**src/rtl/pulse_pkg.sv**
```systemverilog
// Shared definitions for the button pulse detector and the pulse train generator:
// FSM state encoding, system clock rate and a ms-to-cycles helper.
package pulse_pkg;

  localparam int unsigned CLK_HZ = 200;

  typedef enum logic [1:0] {
    ST_IDLE = 2'd0,
    ST_HIGH = 2'd1,
    ST_LOW  = 2'd2
  } state_e;

  function automatic int unsigned ms_to_cycles(input int unsigned ms);
    return (ms * CLK_HZ) / 1000;
  endfunction

endpackage

```
**src/rtl/pulse_timer.sv**
```systemverilog
// Loadable down-counter that parks at zero; times the HIGH and LOW phases.
module pulse_timer #(
  parameter int unsigned W = 5
) (
  input  logic         clk,
  input  logic         rst_n,
  input  logic         load,
  input  logic [W-1:0] load_val,
  output logic         zero
);

  logic [W-1:0] cnt_q, cnt_d;

  always_comb begin
    cnt_d = cnt_q;
    if (load) begin
      cnt_d = load_val;
    end else if (cnt_q != '0) begin
      cnt_d = cnt_q - W'(1);
    end
  end

  always_ff @(posedge clk or negedge rst_n) begin
    if (!rst_n) begin
      cnt_q <= '0;
    end else begin
      cnt_q <= cnt_d;
    end
  end

  assign zero = (cnt_q == '0);

endmodule

```
**src/rtl/pulse_train_gen.sv**
```systemverilog
// Emits a burst of timed pulses on pulse_out per start strobe; one request can be
// queued while a burst is running.
module pulse_train_gen
  import pulse_pkg::*;
#(
  parameter int unsigned HIGH_CYC = ms_to_cycles(100),
  parameter int unsigned LOW_CYC  = ms_to_cycles(100),
  parameter int unsigned CNT_W    = 4
) (
  input  logic             clk_200h,
  input  logic             rst_n,
  input  logic             start,
  input  logic [CNT_W-1:0] burst_len,
  output logic             pulse_out,
  output logic             busy,
  output logic             done,
  output logic             drop
);

  localparam int unsigned MAX_CYC = (HIGH_CYC > LOW_CYC) ? HIGH_CYC : LOW_CYC;
  localparam int unsigned TMR_W   = (MAX_CYC > 1) ? $clog2(MAX_CYC) : 1;
  localparam logic [TMR_W-1:0] HIGH_VAL = TMR_W'(HIGH_CYC - 1);
  localparam logic [TMR_W-1:0] LOW_VAL  = TMR_W'(LOW_CYC - 1);

  state_e           state_q, state_d;
  logic [CNT_W-1:0] rem_q, rem_d;
  logic             pend_v_q, pend_v_d;
  logic [CNT_W-1:0] pend_len_q, pend_len_d;
  logic             pulse_out_q, busy_q, done_q, drop_q;
  logic             done_d, drop_d;

  logic             tmr_load;
  logic [TMR_W-1:0] tmr_val;
  logic             tmr_zero;
  logic             start_ok;
  logic             final_low;

  pulse_timer #(
    .W(TMR_W)
  ) u_timer (
    .clk      (clk_200h),
    .rst_n    (rst_n),
    .load     (tmr_load),
    .load_val (tmr_val),
    .zero     (tmr_zero)
  );

  always_comb begin
    state_d    = state_q;
    rem_d      = rem_q;
    pend_v_d   = pend_v_q;
    pend_len_d = pend_len_q;
    done_d     = 1'b0;
    drop_d     = 1'b0;
    tmr_load   = 1'b0;
    tmr_val    = '0;
    start_ok   = start && (burst_len != '0);
    final_low  = (state_q == ST_LOW) && tmr_zero && (rem_q == '0);

    case (state_q)
      ST_IDLE: begin
        if (start_ok) begin
          state_d  = ST_HIGH;
          rem_d    = burst_len;
          tmr_load = 1'b1;
          tmr_val  = HIGH_VAL;
        end
      end
      ST_HIGH: begin
        if (tmr_zero) begin
          state_d  = ST_LOW;
          tmr_load = 1'b1;
          tmr_val  = LOW_VAL;
          if (rem_q != '0) begin
            rem_d = rem_q - CNT_W'(1);
          end
        end
      end
      ST_LOW: begin
        if (tmr_zero) begin
          if (rem_q != '0) begin
            state_d  = ST_HIGH;
            tmr_load = 1'b1;
            tmr_val  = HIGH_VAL;
          end else begin
            done_d = 1'b1;
            if (pend_v_q) begin
              state_d  = ST_HIGH;
              rem_d    = pend_len_q;
              pend_v_d = 1'b0;
              tmr_load = 1'b1;
              tmr_val  = HIGH_VAL;
            end else if (start_ok) begin
              state_d  = ST_HIGH;
              rem_d    = burst_len;
              tmr_load = 1'b1;
              tmr_val  = HIGH_VAL;
            end else begin
              state_d = ST_IDLE;
            end
          end
        end
      end
      default: state_d = ST_IDLE;
    endcase

    // A request on the final LOW cycle either started directly above, or refills
    // the slot that is being consumed this same cycle.
    if (start_ok && (state_q != ST_IDLE) && !(final_low && !pend_v_q)) begin
      if (!pend_v_q || final_low) begin
        pend_v_d   = 1'b1;
        pend_len_d = burst_len;
      end else begin
        drop_d = 1'b1;
      end
    end
  end

  always_ff @(posedge clk_200h or negedge rst_n) begin
    if (!rst_n) begin
      state_q     <= ST_IDLE;
      rem_q       <= '0;
      pend_v_q    <= 1'b0;
      pend_len_q  <= '0;
      pulse_out_q <= 1'b0;
      busy_q      <= 1'b0;
      done_q      <= 1'b0;
      drop_q      <= 1'b0;
    end else begin
      state_q     <= state_d;
      rem_q       <= rem_d;
      pend_v_q    <= pend_v_d;
      pend_len_q  <= pend_len_d;
      pulse_out_q <= (state_d == ST_HIGH);
      busy_q      <= (state_d != ST_IDLE);
      done_q      <= done_d;
      drop_q      <= drop_d;
    end
  end

  assign pulse_out = pulse_out_q;
  assign busy      = busy_q;
  assign done      = done_q;
  assign drop      = drop_q;

endmodule

```
**config.mk**
```make
export PLATFORM = ihp-sg13g2
export DESIGN_NAME = pulse_train_gen
export DESIGN_NICKNAME = d
export VERILOG_FILES = /design/src/rtl/pulse_pkg.sv /design/src/rtl/pulse_timer.sv /design/src/rtl/pulse_train_gen.sv
export SDC_FILE = /design/constraint.sdc
export NUM_CORES = 1
export LEC_CHECK = 0
export BUFFER_PORTS_ARGS = -buffer_cell sg13g2_buf_2
export CELL_PAD_IN_SITES_DETAIL_PLACEMENT = 2
export CELL_PAD_IN_SITES_GLOBAL_PLACEMENT = 2
export CORE_UTILIZATION = 30
export CTS_CLUSTER_DIAMETER = 150
export DETAILED_ROUTE_END_ITERATION = 6
export GPL_ROUTABILITY_DRIVEN = 0
export GPL_TIMING_DRIVEN = 0
export PLACE_DENSITY = 0.79
export SLEW_MARGIN = 0
export SYNTH_ARGS = -nofsm -noshare
export SYNTH_HDL_FRONTEND = slang
export SYNTH_SLANG_ARGS = --single-unit
```
**constraint.sdc**
```tcl
create_clock -name clk_200h -period 1.09 [get_ports clk_200h]
set_input_delay 0 -clock clk_200h [delete_from_list [all_inputs] [get_ports clk_200h]]
set_output_delay 0 -clock clk_200h [all_outputs]
set_load 0.01 [all_outputs]
```
---- Word level (Yosys, flattened, before mapping) ----
Cells that the tools add are included.
word-level totals
  memories ................................ 0
  bits in latches ......................... 0
  output and inout port bits .............. 4
  RAM bits ................................ 0
  word-level logic and storage cells ...... 77
  bits in read-only memories .............. 0
  bits in registers ....................... 20
cells by class
  divide/modulo/power cells ............... 0
  reductions and logical operators ........ 21
  bitwise gates (word level) .............. 0
  muxes and demuxes ....................... 38
  multiply operators ...................... 0
  equality and inequality tests ........... 7
  magnitude comparators ................... 0
  add/sub/neg operators ................... 2
  shifts and indexed selects .............. 0
operator list
  cell                 count
  $mux 5               7
  $mux 4               6
  $mux 1               18
  $pmux 5 s3           1
  $pmux 4 s3           1
  $ne 2x2->1 const B   4
  $reduce_bool 4->1    2
  $logic_and 1x1->1    6
  $mux 2               3
  $pmux 2 s3           1
  $reduce_bool 2->1    3
  $logic_not 5->1      1
  $reduce_and 5->1     1
  $reduce_bool 5->1    1
  $sub 5x1->5 const B  1
  $eq 2x1->1 const B   2
  $logic_not 4->1      1
  $sub 4x1->4 const B  1
  $pmux 1 s3           1
  $reduce_bool 3->1    1
  $eq 2x2->1 const B   1
  $logic_not 1->1      2
  $logic_not 2->1      1
  $reduce_and 2->1     1
  $logic_or 1x1->1     1

---- Logic depth before layout (Yosys ltp) ----
Gate-level depths: netlist of run 1.
  depth after elaboration ................. 8
  mapped depth ............................ 7

---- Cells and area by module ----
A second synthesis of run 1 with hierarchy kept.
second synthesis, totals
  cells, all modules ...................... 139
  area, all modules ....................... 2088.3 µm²
by module, submodules not included
  module           seq. area each (µm²)  area each (µm²)  cells each  times used
  pulse_train_gen  685.8                 1611.1           112         1
  pulse_timer      244.9                 477.1            27          1

---- Worst setup path before layout of run 1 ----
OpenSTA, ideal clock, no wires.
  path type ............................... reg2reg
  start point ............................. reg u_timer.cnt_q[0]
  end point ............................... reg rem_q[0]
  library setup time ...................... 0.121 ns
  data arrival time ....................... 1.031 ns
  buffers on the path ..................... 0
  cell stages (with the launch flop) ...... 6
  data required time ...................... 0.969 ns
  path slack .............................. -0.062 ns
  path through ............................ dfrbpq_1 or4_1 nor4_2 a221oi_1 a221oi_1 inv_1
between the ends
  cells in the longest elaborated chain, start to end .. 3
  elaborated cells between the ends (all ways) .. 4
ends and longest elaborated chain
  item                                   RTL line                text
  start, declared                        pulse_timer.sv:12       logic [W-1:0] cnt_q, cnt_d;
  start signal, assigned                 pulse_timer.sv:27       cnt_q <= cnt_d;
  $logic_not 5->1 (*)                    pulse_timer.sv:31       assign zero = (cnt_q == '0);
  $ne 2x2->1 (no source line)            --
  $reduce_and 5->1 (no source line) (*)  --
  end signal, assigned                   pulse_train_gen.sv:131  rem_q <= rem_d;
  end, declared                          pulse_train_gen.sv:26   logic [CNT_W-1:0] rem_q, rem_d;
Every way passes the cells marked *; elsewhere a longest branch is shown, timed or not.
A chain may end at the register's enable or synchronous reset.

---- Worst setup path in the final report of run 1 ----
  start point ............................. reg rem_q[2]
  end point ............................... reg rem_q[2]
between the ends
  cells in the longest elaborated chain, start to end .. 5
  elaborated cells between the ends (all ways) .. 12
ends and longest elaborated chain
  item
  branches (longest 5 deep; another with $sub 4x1->4)
Several ways; the timed one is not identified. The select of a mux whose other input is x is not followed.

==> reports/metrics.yaml, run 1 <==
status: "complete, but fails checks"
violations: "setup timing"
grt_remaining_overflow: 0
fmax_ghz: 0.8005
grt_pass1_wl_um: 7552
drv_fanout: 0
relSlewSlack: 0.8972
wl_metal2_um: 2906
globalRouteTotalUtil: 0.05047
yosysUniqueCellTypes: 25
num_rows: 21
synth-simple-area-share: 0.2934
worstPathRequired_ns: 1.15
wl_metal3_um: 1945
internal-power_mw: 1.143
dr.pass1.iters: 4
coreArea_mm2: 0.006401
nNetsFinal: 186
die_h_um: 116.0
ys_seq_area_frac: 0.4733
dp.cells: 144
synthMuxAreaShare: 0.01845
synth_area_mm2: 0.001967
wl_um: 4956
min_path_type: "input pin to flop"
portBuffers: 10
grt_setup_unrepaired: "yes"
path_max_fanout: 6
cts_tree: "built"
place_hpwl_um: 3162
cts_hold_buf: 0
pre_cts_ws_ns: -0.2192
ir_worst_vdd_v: 0.005471
design.die.area_mm2: 0.01345
clock_power_share: 0.267
syn_avg_cell_area_um2: 15.37
worst_slack_ns: -0.1591
cellPowerDensity_mw_per_mm2: 531.7
ys_seq_elements: 19
tns_ns: -1.757
antenna_cells: 0
hold_viol: 0
syn_inst: 128
period_needed_ns: 1.249
critPathLaunchType: "flop"
placed_area_mm2: 0.002114
ys_warn_count: 1
dr_wl_metal4_um: 104
synth_comb_area_leader: "simple AND/OR/NAND/NOR gates"
layout_common_cells: "28 x buf_1, 17 x o21ai_1, 16 x nand2_1, 16 x buf_2, 12 x nor2_1"
fin_cells: 180
synth-compound-area-share: 0.1577
worst-setup-path-type: "flop to flop"
numCtsBuffers: 5
viasPerCell: 6.117
syn_to_final_growth_pct: 27.86
skew_ns: 0.006738
switchingPower_uw: 193.6
antenna_left: 0
taps: 0
swShare: 0.1448
wl_per_cell_um: 27.53
fillers: 445
synth-xor-area-share: 0.007381
design_area_mm2: 0.002515
drc: 0
setup_viol: 16
vias: 1101
antenna_found_initial: 0
cp-end-kind: "flop"
grt_max_degree: 9
synth_top_flop_cell: "dfrbpq_1"
clkTransAtPathRegs_ns: 0.04
dr.first_iter.drc_count: 85
syn_nets: 135
cap_violations: 0
final_max_slew_viol_count: 0
combPwrFrac: 0.034
first_global_vias: 1182
num_io_pins: 11
drive_gt1_frac: 0.2778
clk_latency_ns: 0.19
pwr-share-seq: 0.699
leakagePower_nw: 251.4
crit_arrival_ns: 1.31
power_mw: 1.337
worstMarginPinSlew_ns: 0.2578
cts-root-buf: "buf_4"
cts_sinks: 19
die_x_um: 116.0
cts.htree.levels: 2
mostFrequentLayoutCell: "buf_1"
fin_crit_sh: 1.146
start_util: 0.3073
clock_path_buffers: 2
[repair_timing]
action,CTS,global route
hold endpoints to repair,0,0
pin swaps,12,13
setup buffers,17,14
endpoints found under the setup margin,15,19
resized for setup,13,11
[cells in the mapped netlist, types with 2 or more instances]
master	n	area (um2)
dfrbpq_1	19	930.8
nand2_1	18	130.6
o21ai_1	17	154.2
nor2_1	16	116.1
inv_1	7	38.10
nor3_1	6	54.43
nand2b_1	5	45.36
nor2b_1	5	45.36
a21o_1	4	50.80
a22oi_1	4	43.39
and2_1	4	36.29
nor4_1	4	43.55
a221oi_1	3	43.55
a21oi_1	2	18.14
buf_4	2	29.03
mux2_1	2	36.29
nor4_2	2	43.55
[area by class of cell]
type,instances,area [um2],share of cell area
clock inverters,1,5.443,0.002165
flip-flops and latches,19,945.3,0.3759
multi-input cells,98,999.7,0.3975
clock buffers,7,87.09,0.03463
inverters,7,38.10,0.01515
repair buffers,44,379.2,0.1508
plain buffers,4,59.88,0.02381
[logic make-up (layout without fill, tap and decap cells)]
| kind of cell | Yosys count | in the layout |
|---|---|---|
| xor+xnor | 1 | 1 |
| buf+inv | 11 | 63 |
| flops | 19 | 19 |
| compound gates | 30 | 30 |
| mux | 2 | 2 |
| simple gates | 65 | 65 |
[power groups by stage]
stage | registers, mW | logic, mW | clock network (mW)
final | 0.935 | 0.0455 | 0.357
after global routing | 0.934 | 0.0526 | 0.401
after CTS | 0.934 | 0.0463 | 0.371
after detailed placement | 0.942 | 0.0461 | 0
after global placement | 0.942 | 0.0417 | 0
after floorplan | 0.943 | 0.0180 | 0
[worst max-delay path, stage by stage (launching register included)]
cell and delay [ns]:
dfrbpq_2 0.21, or4_2 0.26, nor4_2 0.19, buf_1 0.12
a221oi_1 0.12, buf_1 0.13, nand2_1 0.04, nand2_1 0.05
[path summary, 6_finish.rpt]
kind	depth (start not counted)	slack (ns)	endpoint	from
max	7	-0.16	rem_q[2]	rem_q[2]
min	4	0.07	pend_len_q[2]	burst_len[2]
max reg2reg	7	-0.16	rem_q[2]	rem_q[2]
min reg2reg	1	0.32	pend_len_q[3]	pend_len_q[3]
max in group asynchronous	3	0.65	u_timer.cnt_q[4]	rst_n
min in group asynchronous	2	0.13	pend_v_q	rst_n
[layer usage]
layer   vias to the layer above  global-route usage  share of wire
Metal1                      566                   -              -
Metal2                      514              0.1394           0.59
Metal4                        0                   0          0.021
Metal5                        -                   0              0
Metal3                       21             0.07154           0.39
[stage by stage]
| stage | util | hold WS [ns] |
|---|---|---|
| global route | 0.3929 | 0.06407 |
| floorplan | - | 0.09701 |
| global placement | 0.3234 | 0.2290 |
| finish | 0.3929 | 0.06543 |
| detailed placement | 0.3302 | 0.2315 |
| CTS | 0.3710 | 0.05898 |
[flip-flops by register name (all words and copies together), names as in the netlist]
name	flops
u_timer.cnt_q	5
pend_len_q	4
rem_q	4
state_q	2
busy	1
done	1
drop	1
pend_v_q	1
Power figures use the tool's default switching activity.
==> run 2, diff against run 1 <==
Settings changed: SKIP_CTS_REPAIR_TIMING from default to 1.
==> run 2 against run 1 <==
Net effect: the flow still finishes with violations (setup timing); critical path depth decreased by 1; largest cell class unchanged; clock power about the same; core utilization decreased by 2.4 points; flip-flop and latch count unchanged; total power increased by 0.19%; cell area decreased by 6.2%; wire length decreased by 10%; sequential share of layout area increased by 2.3 points; non-clock buffer count decreased by 14; setup slack improved by 0.026 ns.
==> reports/metrics.yaml, run 2 (synthesis results as in run 1) <==
grt_max_degree: 9
whs_ns: 0.06557
portBuffers: 10
crit_family: "simple AND/OR/NAND/NOR gates"
cts_tree: "built"
die_x_um: 116.0
critPathLaunchType: "flop"
largestRegisters: "u_timer.cnt_q (5), pend_len_q (4), rem_q (4)"
leakagePower_nw: 255.8
worstPathRequired_ns: 1.17
pre_cts_ws_ns: -0.2192
cts-root-buf: "buf_4"
worst-setup-path-type: "flop to flop"
internal-power_mw: 1.143
drc: 0
cp_slowest_stage_delay_ns: 0.29
final_core_util: 0.3685
antenna_cells: 0
fillers: 463
fin_cells: 166
start_util: 0.3073
cellPowerDensity_mw_per_mm2: 568.0
wl_metal3_um: 1800
drv_fanout: 0
cp-end-kind: "flop"
cpMostUsedCell: "a221oi_1"
top_register: "u_timer.cnt_q"
setup_viol: 14
pwr-share-seq: 0.697
fmax_ghz: 0.8179
placed_area_mm2: 0.002114
syn_to_final_growth_pct: 19.93
grt_pass1_wl_um: 6840
largest_reg_flops: 5
dr.pass1.iters: 4
period_needed_ns: 1.223
antenna_found_initial: 0
dp.cells: 144
grt_setup_unrepaired: "yes"
wl_um: 4459
final_max_slew_viol_count: 0
cts.htree.levels: 2
grt_remaining_overflow: 0
taps: 0
coreArea_mm2: 0.006401
relSlewSlack: 0.8925
cts_sinks: 19
status: "complete, but fails checks"
antenna_left: 0
timing.critical_path.buf_inv: 2
die_h_um: 116.0
min_path_type: "input pin to flop"
cpMaxStageDelayCell: "or4_1"
cp_cell_sequence: "or4_1 > nor4_2 > buf_2 > a221oi_1 > a221oi_1 > inv_1"
fin_crit_sh: 1.122
cap_violations: 0
ir_worst_vdd_v: 0.002940
design.die.area_mm2: 0.01345
skew_ns: 0.006268
drive_gt1_frac: 0.2470
path_max_fanout: 5
first_global_vias: 1090
worst_slack_ns: -0.1327
dr_wl_metal4_um: 91
clk_latency_ns: 0.19
viasPerCell: 6.241
violations: "setup timing"
hold_viol: 0
clock_path_buffers: 2
crit_arrival_ns: 1.30
wl_per_cell_um: 26.86
numCtsBuffers: 5
swShare: 0.1468
switchingPower_uw: 196.7
wl_metal2_um: 2566
place_hpwl_um: 3162
design_area_mm2: 0.002359
worstMarginPinSlew_ns: 0.2697
num_io_pins: 11
layout_common_cells: "17 x o21ai_1, 17 x nand2_1, 17 x buf_2, 16 x buf_1, 15 x nor2_1"
vias: 1036
nNetsFinal: 172
combPwrFrac: 0.034
dr.first_iter.drc_count: 52
num_rows: 21
globalRouteTotalUtil: 0.04565
clock_power_share: 0.269
clkTransAtPathRegs_ns: 0.04
## run 2: changes by cell type in the layout (fill, tap and decap cells not counted), moves of 2 or more
cell and change:
buf_4 -2, nor2_2 -3, dfrbpq_1 +3, dfrbpq_2 -3, nor2_1 +3, buf_1 -12
## run 2: power groups by stage
stage,Combinational [mW],Clock (mW),Sequential (mW)
after floorplan,0.0180,0,0.943
final,0.0457,0.360,0.934
after CTS,0.0462,0.371,0.931
after detailed placement,0.0461,0,0.942
after global placement,0.0417,0,0.942
after global routing,0.0527,0.401,0.934
## run 2: path summary, 6_finish.rpt
kind                                        from  slack (ns)  cells past startpoint            end
worst max-delay path            u_timer.cnt_q[2]       -0.13                      6       rem_q[0]
worst max register to register  u_timer.cnt_q[2]       -0.13                      6       rem_q[0]
worst min register to register     pend_len_q[1]        0.32                      1  pend_len_q[1]
worst min-delay path                burst_len[0]        0.07                      4  pend_len_q[0]
max in group asynchronous                  rst_n        0.66                      3           done
min in group asynchronous                  rst_n        0.12                      2       pend_v_q
## run 2: layout make-up
| type | count | area [um2] | area share |
|---|---|---|---|
| Timing Repair Buffer | 30 | 248.6 | 0.1054 |
| Buffer | 4 | 59.88 | 0.02538 |
| Clock inverter | 1 | 5.443 | 0.002308 |
| Multi-Input combinational cell | 98 | 979.8 | 0.4154 |
| Sequential cell | 19 | 939.9 | 0.3985 |
| Clock buffer | 7 | 87.09 | 0.03692 |
| Inverter | 7 | 38.10 | 0.01615 |
## run 2: layer usage
| metal | track usage | part of all wire | vias to the layer above |
|---|---|---|---|
| Metal2 | 0.1219 | 0.58 | 479 |
| Metal4 | 0 | 0.020 | 0 |
| Metal3 | 0.06789 | 0.40 | 18 |
| Metal1 | - | - | 539 |
| Metal5 | 0 | 0 | - |
## run 2: stage by stage
step,power (mW),setup TNS (ns)
6_report,1.340,-1.306
5_1_grt,1.387,-2.595
4_1_cts,1.348,-1.970
3_5_place_dp,0.9884,-1.809
3_3_place_gp,0.9838,-1.467
2_1_floorplan,0.9610,-0.02752
## run 2: tightest hold or removal path: stages
cell     delay, ns
buf_2         0.06
nand2_1       0.05
nor2_1        0.04
a21o_1        0.07
==> run 3, diff against run 2 <==
Settings changed: GPL_TIMING_DRIVEN 0 to default.
==> run 3 against run 2 <==
Net effect: register-to-register slack improved by 0.02 ns; largest cell class unchanged; setup slack improved by 0.018 ns; total power rose by 0.67%; the run still ends with setup timing unresolved.
==> reports/metrics.yaml, run 3 (synthesis results as in run 1) <==
violations: "setup timing"
whs_ns: 0.06198
portBuffers: 10
r2r_end: "pend_len_q[1]"
vias: 1113
largestRegisters: "u_timer.cnt_q (5), pend_len_q (4), rem_q (4)"
pre_cts_ws_ns: -0.1428
wl_metal2_um: 2856
drc: 0
cpMaxStageDelayCell: "dfrbpq_2"
wl_metal3_um: 1810
cts-root-buf: "buf_4"
fin_cells: 181
power_mw: 1.349
tns_ns: -1.069
grt_setup_unrepaired: "yes"
die_h_um: 116.0
clkTransAtPathRegs_ns: 0.04
top_register: "u_timer.cnt_q"
largest_reg_flops: 5
path_max_fanout: 4
timing.critical_path.buf_inv: 3
final_max_slew_viol_count: 0
rr_worst_depth: 8
r2r_slack_ns: -0.11
dr.first_iter.drc_count: 84
numCtsBuffers: 5
cpMostUsedCell: "buf_2"
cap_violations: 0
dr_wl_metal4_um: 60
num_io_pins: 11
syn_to_final_growth_pct: 22.60
dr.pass1.iters: 4
clk_latency_ns: 0.19
period_needed_ns: 1.204
grt_pass1_wl_um: 7452
worst_slack_ns: -0.1144
fin_crit_sh: 1.105
worstPathRequired_ns: 1.17
place_hpwl_um: 3753
setup_viol: 15
die_x_um: 116.0
wl_per_cell_um: 26.11
design.die.area_mm2: 0.01345
num_rows: 21
hold_viol: 0
drv_fanout: 0
cellPowerDensity_mw_per_mm2: 559.3
first_global_vias: 1156
antenna_cells: 0
layout_common_cells: "37 x buf_1, 17 x o21ai_1, 17 x nand2_1"
status: "complete, but fails checks"
fmax_ghz: 0.8303
antenna_left: 0
mostFrequentLayoutCell: "buf_1"
viasPerCell: 6.149
cts_sinks: 19
r2r-start: "u_timer.cnt_q[1]"
worst-setup-path-type: "flop to flop"
dp.cells: 167
skew_ns: 0.001666
grt_max_degree: 9
cts.htree.levels: 2
coreArea_mm2: 0.006401
cp_slowest_stage_delay_ns: 0.19
cp_cell_sequence: "buf_1 > buf_2 > nor4_2 > nand3_1 > a221oi_1 > buf_2 > nor2_1 > a21o_1"
taps: 0
clock_path_buffers: 2
antenna_found_initial: 0
startpoint: "u_timer.cnt_q[1]"
nNetsFinal: 187
wl_um: 4726
worstMarginPinSlew_ns: 0.2813
min_path_type: "input pin to async pin"
drive_gt1_frac: 0.1768
relSlewSlack: 0.8878
start_util: 0.3073
critPathLaunchType: "flop"
cp-end-kind: "flop"
grt_remaining_overflow: 0
crit_family: "simple AND/OR/NAND/NOR gates"
globalRouteTotalUtil: 0.04941
crit_arrival_ns: 1.28
leakagePower_nw: 254.0
ir_worst_vdd_v: 0.003531
cts_tree: "built"
run 3: changes by cell type in the layout (fill, tap and decap cells not counted), sizes merged:
cell	previous run	this run
buf	41	56
run 3: worst max-delay path by stage:
stage	endpoint	slack [ns]	cells after the start
2_1_floorplan	rem_q[0]	-0.02	5
3_3_place_gp	rem_q[0]	-0.07	5
3_5_place_dp	pend_len_q[2]	-0.14	6
4_1_cts	pend_len_q[1]	-0.16	6
5_1_grt	rem_q[0]	-0.22	6
6_report	pend_len_q[1]	-0.11	8
run 3: metal layers:
layer | track usage | part of all wire
Metal5 | 0 | 0
Metal4 | 0 | 0.013
Metal3 | 0.06867 | 0.38
Metal2 | 0.1384 | 0.60
run 3: area by class of cell:
class	instances	area [um2]
fill	455	3990
multi-input combinational	98	959.8
sequential	19	939.9
timing repair buffer	49	381.0
clock buffer	7	87.09
inverter	7	38.10
clock inverter	1	5.443
run 3: metrics by stage:
stage                     cell area, um2    util
after floorplan                     1980       -
final                               2411  0.3767
after global routing                2411  0.3767
after global placement              2250  0.3515
after detailed placement            2250  0.3515
after CTS                           2342  0.3659
run 3: power by group:
part	total (mW)	internal, mW	switching [mW]
logic	0.0468	0.0186	0.0282
registers	0.935	0.931	0.00349
clock network	0.367	0.192	0.174
total	1.35	1.14	0.206
